`config.mk`:
```
export PLATFORM = ihp-sg13g2
export DESIGN_NAME = buffered_fetch
export DESIGN_NICKNAME = d
export VERILOG_FILES = /design/src/rtl/fetch_pkg.sv /design/src/rtl/fetch_fifo.sv /design/src/rtl/buffered_fetch.sv
export SDC_FILE = /design/constraint.sdc
export NUM_CORES = 1
export LEC_CHECK = 0
export BUFFER_PORTS_ARGS = -buffer_cell sg13g2_buf_2
export CAP_MARGIN = 20
export CORE_UTILIZATION = 53
export CTS_BUF_LIST = sg13g2_buf_16
export DETAILED_ROUTE_END_ITERATION = 12
export GPL_TIMING_DRIVEN = 1
export PLACE_DENSITY = 0.78
export SLEW_MARGIN = 20
export SYNTH_ARGS = -nofsm -noshare
export SYNTH_HDL_FRONTEND = slang
export SYNTH_SLANG_ARGS = --single-unit
```
`constraint.sdc`:
```
create_clock -name clk_i -period 1.6 [get_ports clk_i]
set_clock_uncertainty 0.2 [all_clocks]
set_input_delay 0.4 -clock clk_i [delete_from_list [all_inputs] [get_ports clk_i]]
set_output_delay 0.4 -clock clk_i [all_outputs]
set_load 0.05 [all_outputs]
```
`src/rtl/fetch_pkg.sv`:
```
// Shared types and constants for the buffered instruction fetch unit.
// Holds the FIFO entry layout, the fetch state encoding and the default boot address.
package fetch_pkg;

  localparam logic [31:0] RESET_PC_DEFAULT = 32'h8000_0000;

  typedef enum logic [0:0] {
    RUN  = 1'b0,
    HALT = 1'b1
  } fetch_state_t;

  typedef struct packed {
    logic [31:0] instr;
    logic [31:0] pc;
    logic        fault;
  } fetch_entry_t;

endpackage

```
`src/rtl/fetch_fifo.sv`:
```
// Instruction buffer: power-of-two circular FIFO with synchronous flush and occupancy count.
// Simultaneous push and pop are accepted even when full.
module fetch_fifo
  import fetch_pkg::*;
#(
  parameter int  DEPTH   = 4,
  parameter type entry_t = fetch_entry_t
) (
  input  logic                         i_clk,
  input  logic                         i_rst_n,
  input  logic                         i_flush,
  input  logic                         i_push,
  input  entry_t                       i_wdata,
  input  logic                         i_pop,
  output entry_t                       o_rdata,
  output logic                         o_empty,
  output logic [$clog2(DEPTH+1)-1:0]   o_count
);

  localparam int AW = (DEPTH > 1) ? $clog2(DEPTH) : 1;
  localparam int CW = $clog2(DEPTH + 1);

  entry_t          r_mem [DEPTH];
  logic [AW-1:0]   r_rd_ptr;
  logic [AW-1:0]   r_wr_ptr;
  logic [CW-1:0]   r_count;
  logic            w_full;
  logic            w_do_push;
  logic            w_do_pop;

  assign o_empty   = (r_count == '0);
  assign w_full    = (r_count == CW'(DEPTH));
  assign w_do_pop  = i_pop && !o_empty;
  assign w_do_push = i_push && (!w_full || w_do_pop);
  assign o_count   = r_count;
  assign o_rdata   = r_mem[r_rd_ptr];

  always_ff @(posedge i_clk) begin
    if (!i_rst_n || i_flush) begin
      r_rd_ptr <= '0;
      r_wr_ptr <= '0;
      r_count  <= '0;
    end else begin
      if (w_do_push) r_wr_ptr <= r_wr_ptr + AW'(1);
      if (w_do_pop)  r_rd_ptr <= r_rd_ptr + AW'(1);
      r_count <= r_count + CW'(w_do_push) - CW'(w_do_pop);
    end
  end

  // NOTE: storage is deliberately not reset; the count alone decides validity,
  // so the array maps onto plain RAM without a reset network.
  always_ff @(posedge i_clk) begin
    if (w_do_push) r_mem[r_wr_ptr] <= i_wdata;
  end

endmodule

```
`src/rtl/buffered_fetch.sv`:
```
// Prefetching instruction fetch unit with credit-based issue, in-order responses and redirect flush.
// Define FETCH_MISALIGN_CHECK_EN to turn misaligned redirects into a fault entry followed by HALT.
module buffered_fetch
  import fetch_pkg::*;
#(
  parameter int          FIFO_DEPTH      = 4,
  parameter int          MAX_OUTSTANDING = 2,
  parameter logic [31:0] RESET_PC        = RESET_PC_DEFAULT
) (
  input  logic        clk_i,
  input  logic        rstn_i,
  output logic        valid_o,
  output logic [31:0] instr_o,
  output logic [31:0] pc_o,
  output logic        fault_o,
  input  logic        stall_i,
  input  logic [31:0] pc_i,
  input  logic        new_pc_i,
  output logic        req_o,
  output logic [31:0] addr_o,
  input  logic        gnt_i,
  input  logic        rvalid_i,
  input  logic [31:0] rdata_i
);

  localparam int CW = $clog2(FIFO_DEPTH + 1);

`ifdef FETCH_MISALIGN_CHECK_EN
  localparam logic MISALIGN_EN = 1'b1;
`else
  localparam logic MISALIGN_EN = 1'b0;
`endif

  logic [31:0]  r_fetch_pc;
  logic [31:0]  r_resp_pc;
  logic [CW-1:0] r_outstanding;
  logic [CW-1:0] r_discard;

  logic [CW-1:0] w_count;
  logic          w_empty;
  fetch_entry_t  w_head;
  fetch_entry_t  w_wdata;
  logic [CW:0]   w_inflight;
  logic          w_credit;
  logic          w_blocked;
  logic          w_req;
  logic          w_gnt;
  logic          w_rsp;
  logic [CW-1:0] w_out_after_rsp;
  logic          w_keep;
  logic          w_fault_wr;
  logic          w_push;
  logic          w_pop;
  logic [31:0]   w_redirect_pc;

  // Issue only while every granted request is guaranteed a FIFO slot on return.
  assign w_inflight = {1'b0, w_count} + {1'b0, r_outstanding};
  assign w_credit   = (w_inflight < (CW+1)'(FIFO_DEPTH))
                   && (r_outstanding < CW'(MAX_OUTSTANDING));
  assign w_req      = rstn_i && w_credit && !new_pc_i && !w_blocked;
  assign w_gnt      = w_req && gnt_i;

  // Responses with nothing outstanding (e.g. stale ones after a reset) are ignored.
  assign w_rsp           = rvalid_i && (r_outstanding != '0);
  assign w_out_after_rsp = r_outstanding - CW'(w_rsp);
  assign w_keep          = w_rsp && !new_pc_i && (r_discard == '0);

`ifdef FETCH_MISALIGN_CHECK_EN
  logic         r_fault_pend;
  fetch_state_t r_state;

  assign w_blocked     = r_fault_pend || (r_state == HALT);
  assign w_fault_wr    = r_fault_pend && (r_discard == '0) && !new_pc_i;
  assign w_redirect_pc = pc_i;

  always_ff @(posedge clk_i) begin
    if (!rstn_i) begin
      r_fault_pend <= 1'b0;
      r_state      <= RUN;
    end else if (new_pc_i) begin
      r_fault_pend <= (pc_i[1:0] != 2'b00);
      r_state      <= RUN;
    end else if (w_fault_wr) begin
      r_fault_pend <= 1'b0;
      r_state      <= HALT;
    end
  end
`else
  assign w_blocked     = 1'b0;
  assign w_fault_wr    = 1'b0;
  assign w_redirect_pc = pc_i & ~32'h3;
`endif

  assign w_push = w_keep || w_fault_wr;
  assign w_pop  = !w_empty && !stall_i && !new_pc_i;

  // NOTE: every always_comb output gets a default first so no path leaves it unassigned (no latch).
  always_comb begin
    w_wdata       = '0;
    w_wdata.instr = rdata_i;
    w_wdata.pc    = r_resp_pc;
    if (w_fault_wr) begin
      w_wdata.instr = 32'h0;
      w_wdata.fault = 1'b1;
    end
  end

  // NOTE: sequential state uses non-blocking assignments so all registers update from pre-edge values.
  always_ff @(posedge clk_i) begin
    if (!rstn_i) begin
      r_fetch_pc    <= RESET_PC;
      r_resp_pc     <= RESET_PC;
      r_outstanding <= '0;
      r_discard     <= '0;
    end else if (new_pc_i) begin
      r_fetch_pc    <= w_redirect_pc;
      r_resp_pc     <= w_redirect_pc;
      r_outstanding <= w_out_after_rsp;
      r_discard     <= w_out_after_rsp;
    end else begin
      if (w_gnt)  r_fetch_pc <= r_fetch_pc + 32'd4;
      if (w_keep) r_resp_pc  <= r_resp_pc + 32'd4;
      r_outstanding <= w_out_after_rsp + CW'(w_gnt);
      if (w_rsp && (r_discard != '0)) r_discard <= r_discard - CW'(1);
    end
  end

  fetch_fifo #(
    .DEPTH   (FIFO_DEPTH),
    .entry_t (fetch_entry_t)
  ) u_fifo (
    .i_clk   (clk_i),
    .i_rst_n (rstn_i),
    .i_flush (new_pc_i),
    .i_push  (w_push),
    .i_wdata (w_wdata),
    .i_pop   (w_pop),
    .o_rdata (w_head),
    .o_empty (w_empty),
    .o_count (w_count)
  );

  assign valid_o = !w_empty;
  assign instr_o = valid_o ? w_head.instr : 32'h0;
  assign pc_o    = valid_o ? w_head.pc    : 32'h0;
  assign fault_o = valid_o && w_head.fault && MISALIGN_EN;
  assign req_o   = w_req;
  assign addr_o  = r_fetch_pc;

endmodule

```
==> results.py, run 1 <==
metrics = {
    "run_status": {
        "status": "complete, but fails checks",
        "violations": "setup timing",
    },
    "synthesis": {
        "ys_types": 37,
        "synth_seq_area_share_pct": 53.8,
        "post_synth.cell_area_avg_um2": 22.8,
        "yosysTopAreaCell": "dfrbpq_1",
        "synth-xor-area-share_pct": 1.53,
        "synth_top_area_share_pct": 53.8,
        "synthFlopType": "dfrbpq_1",
        "ys_top_cells_by_area": "dfrbpq_1 54%, mux2_1 16%, mux4_1 8.0%",
        "syn_area_um2": 29400,
        "syn_inst": 1293,
        "ys_warn_count": 1,
        "synth_compound_area_share_pct": 4.23,
        "synth_comb_area_leader": "multiplexers",
        "synth_simple_gate_area_share_pct": 10.6,
        "muxShareOfSynthArea_pct": 23.8,
        "ys_seq_elements": 323,
    },
    "cells_and_area": {
        "diodes": 0,
        "area_growth_pct": 31.4,
        "drive_gt1_share_pct": 22.3,
        "num-nets-final": 2015,
    },
    "cts": {
        "clk_pin_slew_worst_paths_ns": 0.02,
        "cts_root_buf": "buf_16",
        "cts.sinks": 323,
        "clk_path_buf_depth": 3,
        "tritoncts": "done",
        "insertion_delay_ns": 0.27,
        "hold_buffers": 0,
        "cts_max_level": 3,
        "cts_buffers": 50,
    },
    "flow_run": {
        "cap_violations": 0,
    },
    "route": {
        "initialDrtViolationCount": 607,
        "vias": 11400,
        "wl_um": 56900,
        "avgViaCountPerCell": 5.83,
        "drt_pass1_iterations": 5,
        "wl_per_cell_um": 29.1,
        "ant_nets": 0,
        "drcViolationCount": 0,
    },
    "global_routing": {
        "grt.total_usage_pct": 10.0,
        "antenna_found_initial": 0,
        "grt_max_degree": 9,
        "grt-ovfl-total": 0,
        "grt_pass1_wl_um": 87700,
        "grt_pass1_vias": 12300,
    },
    "sta": {
        "setup_viol": 62,
        "max_clock_freq_ghz": 0.568,
        "drv_fanout": 0,
        "slew-limit-headroom_pct": 88.6,
        "finalHoldViolCount": 0,
        "worst_pin_slew_ns": 0.286,
        "maxSlewViolCount": 0,
        "rsz0062_at_grt": "true",
        "fin_ws_ns": -0.161,
        "period_needed_ns": 1.76,
        "whs_ns": 0.114,
        "timing.final.crit_share_pct": 110,
    },
    "place": {
        "pre_cts_slack_ns": -0.367,
        "dpl.hpwl_um": 43300,
        "place.gp.congestion": 0.574,
        "io_buffers": 161,
    },
    "critical_path": {
        "crit_type": "register to output pin",
        "crit_top_cell": "buf_8",
        "endpoint": "pc_o[10]",
        "arrival_ns": 1.16,
        "worstReg2RegEnd": "u_fifo.r_mem[2][63]",
        "path_max_fanout": 6,
        "cp-end-kind": "output pin",
        "rrSetupSlack_ns": 0.04,
        "r2r-start": "r_discard[2]",
        "cp-start-kind": "register",
        "required_ns": 1.00,
        "slowest_delay_ns": 0.24,
        "cpMaxStageDelayCell": "mux4_1",
        "rr_worst_depth": 8,
        "worstPathCellList": "buf_8 > buf_8 > mux4_1 > nor2b_2 > buf_4",
    },
    "power": {
        "power.density_nw_per_um2": 544,
        "clkPwrFrac_pct": 36.8,
        "swShare_pct": 15.7,
        "p_comb_share_pct": 7.4,
        "total_leakage_power_nw": 1310,
        "switchingPower_mw": 3.31,
        "total_power_mw": 21.1,
        "seq_power_share_pct": 55.8,
        "p_int_mw": 17.7,
        "ir_worst_vdd_mv": 19.7,
    },
    "die": {
        "rows": 61,
        "dieArea_um2": 73300,
        "start_util_pct": 54.3,
        "die_y_um": 271,
        "fp.dieW_um": 271,
        "core-area_um2": 54200,
        "tapCellCount": 0,
        "ios": 169,
    },
    "worst_hold_path": {
        "hold_class": "register to register",
    },
}
routing by layer:
metal,share of wire [%],track usage [%],wire [um]
Metal4,2.1,0.0761,1210
Metal2,55,25.3,31100
Metal5,0.098,0,56
Metal3,43,15.7,24500
cell type report:
class	instances	area, um2
Sequential cell	323	15800
Fill cell	2256	15500
Multi-Input combinational cell	807	12100
Timing Repair Buffer	412	5550
Clock buffer	58	2630
Tie cell	328	2380
Inverter	23	143
through the flow:
step	TNS, ns	instance area, um2	std cells	utilization [%]
2_1_floorplan	-8.73	32300	1619	-
3_3_place_gp	-34.11	34400	1869	63.5
3_5_place_dp	-46.84	34400	1870	63.5
4_1_cts	-9.57	38100	1938	70.2
5_1_grt	-13.17	38700	1951	71.3
6_report	-7.43	38700	1951	71.3
worst max-delay path: cells and delay by family, from the launching register on:
family                 cells  cell delay, ns
buffers and inverters      3            0.33
DFF                        1            0.23
muxes                      1            0.24
and+or+nand+nor            1            0.09
placed cells by master (no fill, tap or decap), drive strengths merged:
| cell | netlist | final |
|---|---|---|
| and2 | 18 | 18 |
| or4 | 1 | 1 |
| nand2 | 33 | 33 |
| nand4 | 30 | 30 |
| nand3 | 38 | 38 |
| or3 | 7 | 7 |
| nor3 | 28 | 28 |
| nand3b | 4 | 4 |
| nor2 | 40 | 40 |
| inv | 23 | 23 |
| buf | 138 | 470 |
| nor2b | 73 | 73 |
| a21oi | 61 | 61 |
| a22oi | 15 | 15 |
| a221oi | 7 | 7 |
| tielo | 1 | 5 |
| and3 | 16 | 16 |
| xnor2 | 16 | 16 |
| nand2b | 7 | 7 |
| and4 | 7 | 7 |
| or2 | 5 | 5 |
| a21o | 3 | 3 |
| nor4 | 22 | 22 |
| o21ai | 43 | 43 |
| mux4 | 62 | 62 |
| dfrbpq | 323 | 323 |
| tiehi | 1 | 323 |
| mux2 | 256 | 256 |
| xor2 | 15 | 15 |
cells in the mapped netlist (22+ instances only):
cell type	number
dfrbpq_1	323
mux2_1	256
buf_1	85
nor2b_1	72
mux4_1	62
a21oi_1	61
o21ai_1	43
nor2_1	40
nand3_1	38
nand2_1	33
nand4_1	30
nor3_1	25
buf_8	23
inv_1	22
flip-flops by register name, summed over array words and instances, names as in the netlist, named ones only:
register and flops:
u_fifo.r_mem 248, addr_o 30, r_resp_pc 30, r_discard 3, r_outstanding 3, u_fifo.o_count 3, u_fifo.r_rd_ptr 2, u_fifo.r_wr_ptr 2
repair_timing:
item	4_1_cts	5_1_grt
gates resized for setup	137	63
setup buffers	10	13
setup endpoints to repair	83	304
hold endpoints to repair	0	0
pin swaps	4	7
logic make-up (layout without fill, tap and decap cells):
group	count (synthesis)	in the layout
AND/OR/NAND/NOR	329	329
flip-flops	323	323
multiplexers	318	318
buffers and inverters	161	493
AO/OA/AOI/OAI	129	129
XOR/XNOR	31	31
other	2	328
power groups by stage:
stage          Combinational (mW)  Clock (mW)  Sequential (mW)
2_1_floorplan                1.12           0             11.8
3_3_place_gp                 1.48           0             11.8
3_5_place_dp                 1.50           0             11.8
4_1_cts                      1.54        7.80             11.7
5_1_grt                      1.67        8.11             11.8
6_report                     1.56        7.75             11.7
how the worst min path moves through the flow:
stage | from | end | slack [ns] | cells after the start
finish | u_fifo.r_mem[1][29] | u_fifo.r_mem[1][29] | 0.11 | 1
global route | rdata_i[25] | u_fifo.r_mem[1][57] | 0.11 | 2
CTS | rdata_i[25] | u_fifo.r_mem[1][57] | 0.11 | 2
detailed placement | u_fifo.r_mem[0][14] | u_fifo.r_mem[0][14] | 0.11 | 1
global placement | u_fifo.r_rd_ptr[1] | u_fifo.r_rd_ptr[1] | 0.11 | 2
floorplan | u_fifo.r_rd_ptr[1] | register | 0.09 | 2
Power figures use the tool's default switching activity.
==> run 2, diff against run 1 <==
==> constraint.sdc (replaced) <==
create_clock -name clk_i -period 1.45 [get_ports clk_i]
set_clock_uncertainty 0.2 [all_clocks]
set_input_delay 0.3625 -clock clk_i [delete_from_list [all_inputs] [get_ports clk_i]]
set_output_delay 0.3625 -clock clk_i [all_outputs]
set_load 0.05 [all_outputs]
==> run 2 against run 1 <==
Against the previous run:
- the run still ends with setup timing unresolved
- power rose by 12%
- sequential share of layout area fell by 2.8 points
- clock power grew 12%
- largest cell class unchanged
- non-clock buffer count rose by 72
- via count up 8.7%
- hold slack got worse by 0.016 ns
- utilization is 5.4 points higher
- highest routed layer unchanged
==> results.py, run 2 (same netlist as run 1, synthesis figures left out) <==
metrics = {
    "power": {
        "power.density_nw_per_um2": 566,
        "ir_worst_vdd_mv": 7.35,
        "total_leakage_power_nw": 1250,
        "total_power_mw": 23.5,
    },
    "global_routing": {
        "grt_pass1_vias": 12600,
        "grt_pass1_wl_um": 92700,
        "grt.total_usage_pct": 10.7,
        "grt-ovfl-total": 0,
        "antenna_found_initial": 0,
        "grt_max_degree": 9,
    },
    "sta": {
        "worst_pin_slew_ns": 0.260,
        "setup_viol": 347,
        "fin_ws_ns": -0.303,
        "period_needed_ns": 1.75,
        "maxSlewViolCount": 0,
        "drv_fanout": 0,
        "rsz0062_at_grt": "true",
        "slew-limit-headroom_pct": 89.6,
        "max_clock_freq_ghz": 0.571,
        "timing.final.crit_share_pct": 121,
        "finalHoldViolCount": 0,
    },
    "cells_and_area": {
        "layout_commonest_cell": "tiehi",
        "area_growth_pct": 41.3,
        "largest_reg_flops": 248,
        "mostFrequentLayoutCells": "323 x tiehi, 299 x dfrbpq_1, 256 x mux2_1",
        "drive_gt1_share_pct": 26.1,
        "top_register": "u_fifo.r_mem",
        "num-nets-final": 2087,
        "diodes": 0,
        "finalInstanceArea_um2": 41600,
    },
    "worst_hold_path": {
        "hp-start": "pc_i[31]",
        "hold_class": "primary input to register",
        "min_to": "r_resp_pc[31]",
        "whs_path_depth": 3,
    },
    "cts": {
        "clk_pin_slew_worst_paths_ns": 0.03,
        "cts_max_level": 3,
        "cts.sinks": 323,
        "cts_buffers": 50,
        "tritoncts": "done",
        "insertion_delay_ns": 0.27,
        "cts_root_buf": "buf_16",
        "clk_path_buf_depth": 3,
        "hold_buffers": 0,
    },
    "route": {
        "ant_nets": 0,
        "vias": 12400,
        "drt_pass1_iterations": 5,
        "wl_per_cell_um": 31.8,
        "wirelength_metal2_um": 35700,
        "metal3_length_um": 25500,
        "initialDrtViolationCount": 768,
        "wl_um": 64300,
        "drcViolationCount": 0,
        "avgViaCountPerCell": 6.11,
        "wl_metal4_um": 3170,
    },
    "critical_path": {
        "rrSetupSlack_ns": -0.13,
        "rr_worst_depth": 9,
        "r2r-start": "r_discard[1]",
        "slowest_delay_ns": 0.23,
        "cpLargestDelayFamily": "buffers and inverters",
        "crit_top_cell": "buf_16",
        "path_max_fanout": 7,
        "arrival_ns": 1.19,
        "crit_type": "register to output pin",
        "cp_num_buf_inv": 4,
        "cp.depth": 6,
        "required_ns": 0.89,
        "worstReg2RegEnd": "u_fifo.r_mem[2][60]",
        "cp-start-kind": "register",
        "cp-end-kind": "output pin",
        "cpMaxStageDelayCell": "dfrbpq_2",
        "worstPathCellList": "buf_16 > buf_16 > buf_4 > mux4_1 > nor2b_2 > buf_8",
    },
    "place": {
        "dpl.hpwl_um": 41700,
        "placed_area_um2": 35000,
        "io_buffers": 161,
        "place.gp.congestion": 0.556,
    },
    "flow_run": {
        "cap_violations": 0,
    },
    "die": {
        "fp.dieW_um": 271,
        "dieArea_um2": 73300,
        "die_y_um": 271,
        "rows": 61,
        "start_util_pct": 54.3,
        "ios": 169,
        "core-area_um2": 54200,
        "tapCellCount": 0,
    },
    "run_status": {
        "violations": "setup timing",
        "status": "complete, but fails checks",
    },
}
-- run 2: cell types whose count changed in the layout (fill, tap and decap cells not counted), moves of 11 or more --
cell and delta:
buf_16 +50, buf_1 +25, nor4_2 +11, dfrbpq_2 +14, buf_8 +29, dfrbpq_1 -14, buf_4 -34, nor4_1 -11
-- run 2: report_power, final --
part	internal, mW	switching [mW]
sequential	12.8	0.215
combinational	1.10	0.781
clock	5.81	2.85
total	19.7	3.85
-- run 2: worst min-delay path, stage by stage --
cell and delay (ns):
buf_2 0.06, inv_1 0.03, a221oi_1 0.07
-- run 2: worst max path at each step --
| stage | start | end | slack (ns) |
|---|---|---|---|
| finish | register | pc_o[8] | -0.30 |
| CTS | register | pc_o[22] | -0.31 |
| global placement | rvalid_i | u_fifo.r_mem[3][18] | -0.25 |
| floorplan | rvalid_i | u_fifo.r_mem[1][10] | -0.17 |
| detailed placement | rvalid_i | u_fifo.r_mem[3][18] | -0.30 |
| global route | register | pc_o[22] | -0.37 |
-- run 2: repair_timing --
action / in CTS / in global routing
setup buffers: 24 / 42
resized for setup: 259 / 113
setup endpoints to repair: 313 / 374
pin swaps: 21 / 82
-- run 2: metrics by stage --
stage | setup WS, ns | utilization (%) | hold WS (ns) | TNS [ns] | instances
detailed placement | -0.301 | 64.6 | 0.109 | -79.39 | 1906
floorplan | -0.174 | - | 0.0933 | -44.30 | 1619
finish | -0.303 | 76.7 | 0.0976 | -38.15 | 2023
CTS | -0.305 | 74.4 | 0.0711 | -21.44 | 1987
global route | -0.373 | 76.7 | 0.0716 | -59.77 | 2023
global placement | -0.249 | 64.6 | 0.106 | -66.29 | 1906
-- run 2: metal layers --
| metal | part of all wire [%] | global-route usage (%) | vias to the layer above |
|---|---|---|---|
| Metal5 | 0.019 | 0 | - |
| Metal3 | 40 | 15.7 | 448 |
| Metal4 | 4.9 | 0.264 | 6 |
| Metal1 | - | - | 6111 |
| Metal2 | 55 | 28.0 | 5799 |
-- run 2: layout make-up --
type                            count  area (um2)
Tie cell                          328        2380
Multi-Input combinational cell    807       12400
Fill cell                        1799       12600
Timing Repair Buffer              484        8210
Clock buffer                       58        2630
Inverter                           23         145
Sequential cell                   323       15900
==> run 3, diff against run 2 <==
--- a/config.mk
+++ b/config.mk
@@ -7,11 +7,12 @@
 export LEC_CHECK = 0
 export BUFFER_PORTS_ARGS = -buffer_cell sg13g2_buf_2
 export CAP_MARGIN = 20
-export CORE_UTILIZATION = 53
+export CORE_UTILIZATION = 55
 export CTS_BUF_LIST = sg13g2_buf_16
 export DETAILED_ROUTE_END_ITERATION = 12
 export GPL_TIMING_DRIVEN = 1
-export PLACE_DENSITY = 0.78
+export PLACE_DENSITY = 0.77
+export REMOVE_ABC_BUFFERS = 1
 export SLEW_MARGIN = 20
 export SYNTH_ARGS = -nofsm -noshare
 export SYNTH_HDL_FRONTEND = slang
==> constraint.sdc (replaced) <==
create_clock -name clk_i -period 1.99 [get_ports clk_i]
set_clock_uncertainty 0.2 [all_clocks]
set_input_delay 0.4975 -clock clk_i [delete_from_list [all_inputs] [get_ports clk_i]]
set_output_delay 0.4975 -clock clk_i [all_outputs]
set_load 0.05 [all_outputs]
==> run 3 against run 2 <==
Against the previous run:
- the run now ends clean
- sequential share of layout area increased by 5.4 points
- critical path type unchanged
- largest cell class unchanged
- wire length decreased by 15%
- utilization decreased by 7.4 points
- clock power decreased by 28%
- combinational power decreased by 43%
- global-route usage decreased by 0.64 points
- power decreased by 29%
==> results.py, run 3 (same netlist as run 1, synthesis figures left out) <==
metrics = {
    "critical_path": {
        "r2r-start": "r_resp_pc[15]",
        "crit_type": "register to output pin",
        "cp-end-kind": "output pin",
        "arrival_ns": 1.24,
        "cpMaxStageDelayCell": "mux4_1",
        "cp-start-kind": "register",
        "cp_num_buf_inv": 3,
        "slowest_delay_ns": 0.24,
        "required_ns": 1.29,
        "worstPathCellList": "buf_4 > buf_4 > mux4_1 > nor2b_1 > buf_2",
        "cpLargestDelayFamily": "buffers and inverters",
        "path_max_fanout": 7,
        "crit_top_cell": "buf_4",
    },
    "worst_hold_path": {
        "hp-start": "u_fifo.r_mem[2][18]",
        "hold_class": "register to register",
    },
    "die": {
        "tapCellCount": 0,
        "start_util_pct": 56.2,
        "rows": 60,
        "dieArea_um2": 70900,
        "ios": 169,
        "die_y_um": 266,
        "core-area_um2": 52400,
        "fp.dieW_um": 266,
    },
    "global_routing": {
        "grt-ovfl-total": 0,
        "grt_max_degree": 9,
        "antenna_found_initial": 0,
        "grt.total_usage_pct": 10.0,
        "grt_pass1_vias": 11800,
        "grt_pass1_wl_um": 83900,
    },
    "power": {
        "switchingPower_mw": 2.60,
        "ir_worst_vdd_mv": 5.70,
        "total_leakage_power_nw": 1280,
        "swShare_pct": 15.5,
        "p_int_mw": 14.2,
        "clkPwrFrac_pct": 37.0,
        "seq_power_share_pct": 56.5,
        "total_power_mw": 16.8,
        "p_comb_share_pct": 6.4,
        "power.density_nw_per_um2": 462,
    },
    "cells_and_area": {
        "post-route-util_pct": 69.3,
        "largest_reg_flops": 248,
        "diodes": 0,
        "num-nets-final": 1926,
        "finalInstanceArea_um2": 36300,
        "area_growth_pct": 23.4,
        "drive_gt1_share_pct": 16.9,
        "final_cells": 1862,
        "layout_commonest_cell": "tiehi",
        "mostFrequentLayoutCells": "323 x tiehi, 322 x dfrbpq_1, 256 x mux2_1",
        "top_register": "u_fifo.r_mem",
    },
    "cts": {
        "cts_buffers": 50,
        "hold_buffers": 0,
        "clk_pin_slew_worst_paths_ns": 0.02,
        "cts_max_level": 3,
        "insertion_delay_ns": 0.27,
        "cts.sinks": 323,
        "clk_path_buf_depth": 3,
        "tritoncts": "done",
        "cts_root_buf": "buf_16",
    },
    "place": {
        "dpl.hpwl_um": 42800,
        "place.gp.congestion": 0.535,
        "post-place-cells": 1803,
        "io_buffers": 161,
        "placed_area_um2": 33300,
    },
    "sta": {
        "period_needed_ns": 1.94,
        "finalHoldViolCount": 0,
        "worst_pin_slew_ns": 0.320,
        "rsz0062_at_grt": "true",
        "slew-limit-headroom_pct": 87.3,
        "max_clock_freq_ghz": 0.517,
        "setup_viol": 0,
        "fin_tns_setup_ns": 0,
        "maxSlewViolCount": 0,
        "drv_fanout": 0,
        "timing.final.crit_share_pct": 97.3,
    },
    "route": {
        "ant_nets": 0,
        "initialDrtViolationCount": 561,
        "wl_um": 54800,
        "drt_pass1_iterations": 5,
        "drcViolationCount": 0,
        "avgViaCountPerCell": 5.93,
        "vias": 11000,
        "wl_per_cell_um": 29.5,
    },
    "flow_run": {
        "cap_violations": 0,
    },
    "run_status": {
        "status": "finished, final reports clean",
    },
}
==> run 3: changes by cell type in the layout (fill, tap and decap cells not counted), moves of 27 or more <==
cell,change
buf_8,-99
buf_1,-67
buf_16,-58
nor2b_1,+54
nor2b_2,-54
buf_2,+36
buf_4,+27
==> run 3: final cells by class <==
type | count | area (um2)
clock buffer | 58 | 2630
fill | 2232 | 16100
inverter | 23 | 127
multi-input combinational | 807 | 11900
sequential | 323 | 15800
tie | 328 | 2380
timing repair buffer | 323 | 3470
==> run 3: per-layer routing <==
metal	wire, um	GRT usage, %
Metal5	20	0
Metal3	24100	16.0
Metal2	29800	25.0
Metal4	940	0
==> run 3: path summary, 6_finish.rpt <==
check             slack, ns  cells after the start             endpoint
hold reg to reg        0.11                      1  u_fifo.r_mem[2][18]
hold / removal         0.11                      1  u_fifo.r_mem[2][18]
setup / recovery       0.05                      5             pc_o[13]
setup reg to reg       0.20                      7        r_resp_pc[30]
==> run 3: power groups by stage <==
stage / Combinational (mW) / Clock [mW] / Sequential, mW
2_1_floorplan: 0.723 / 0 / 9.53
3_3_place_gp: 1.03 / 0 / 9.52
3_5_place_dp: 1.05 / 0 / 9.54
4_1_cts: 1.06 / 6.25 / 9.47
5_1_grt: 1.16 / 6.47 / 9.50
6_report: 1.08 / 6.20 / 9.47
==> run 3: stage by stage <==
step / hold slack [ns] / setup WS, ns
global route: 0.124 / -0.0257
global placement: 0.105 / 0.0112
floorplan: 0.0925 / -2.02
CTS: 0.118 / -0.00397
detailed placement: 0.109 / -0.0191
finish: 0.114 / 0.0543
==> run 3: repair_timing <==
item                       in CTS  in global routing
setup endpoints to repair      46                 48
gates cloned                    0                  0
gates resized for setup        27                 43
setup buffers                   0                  1
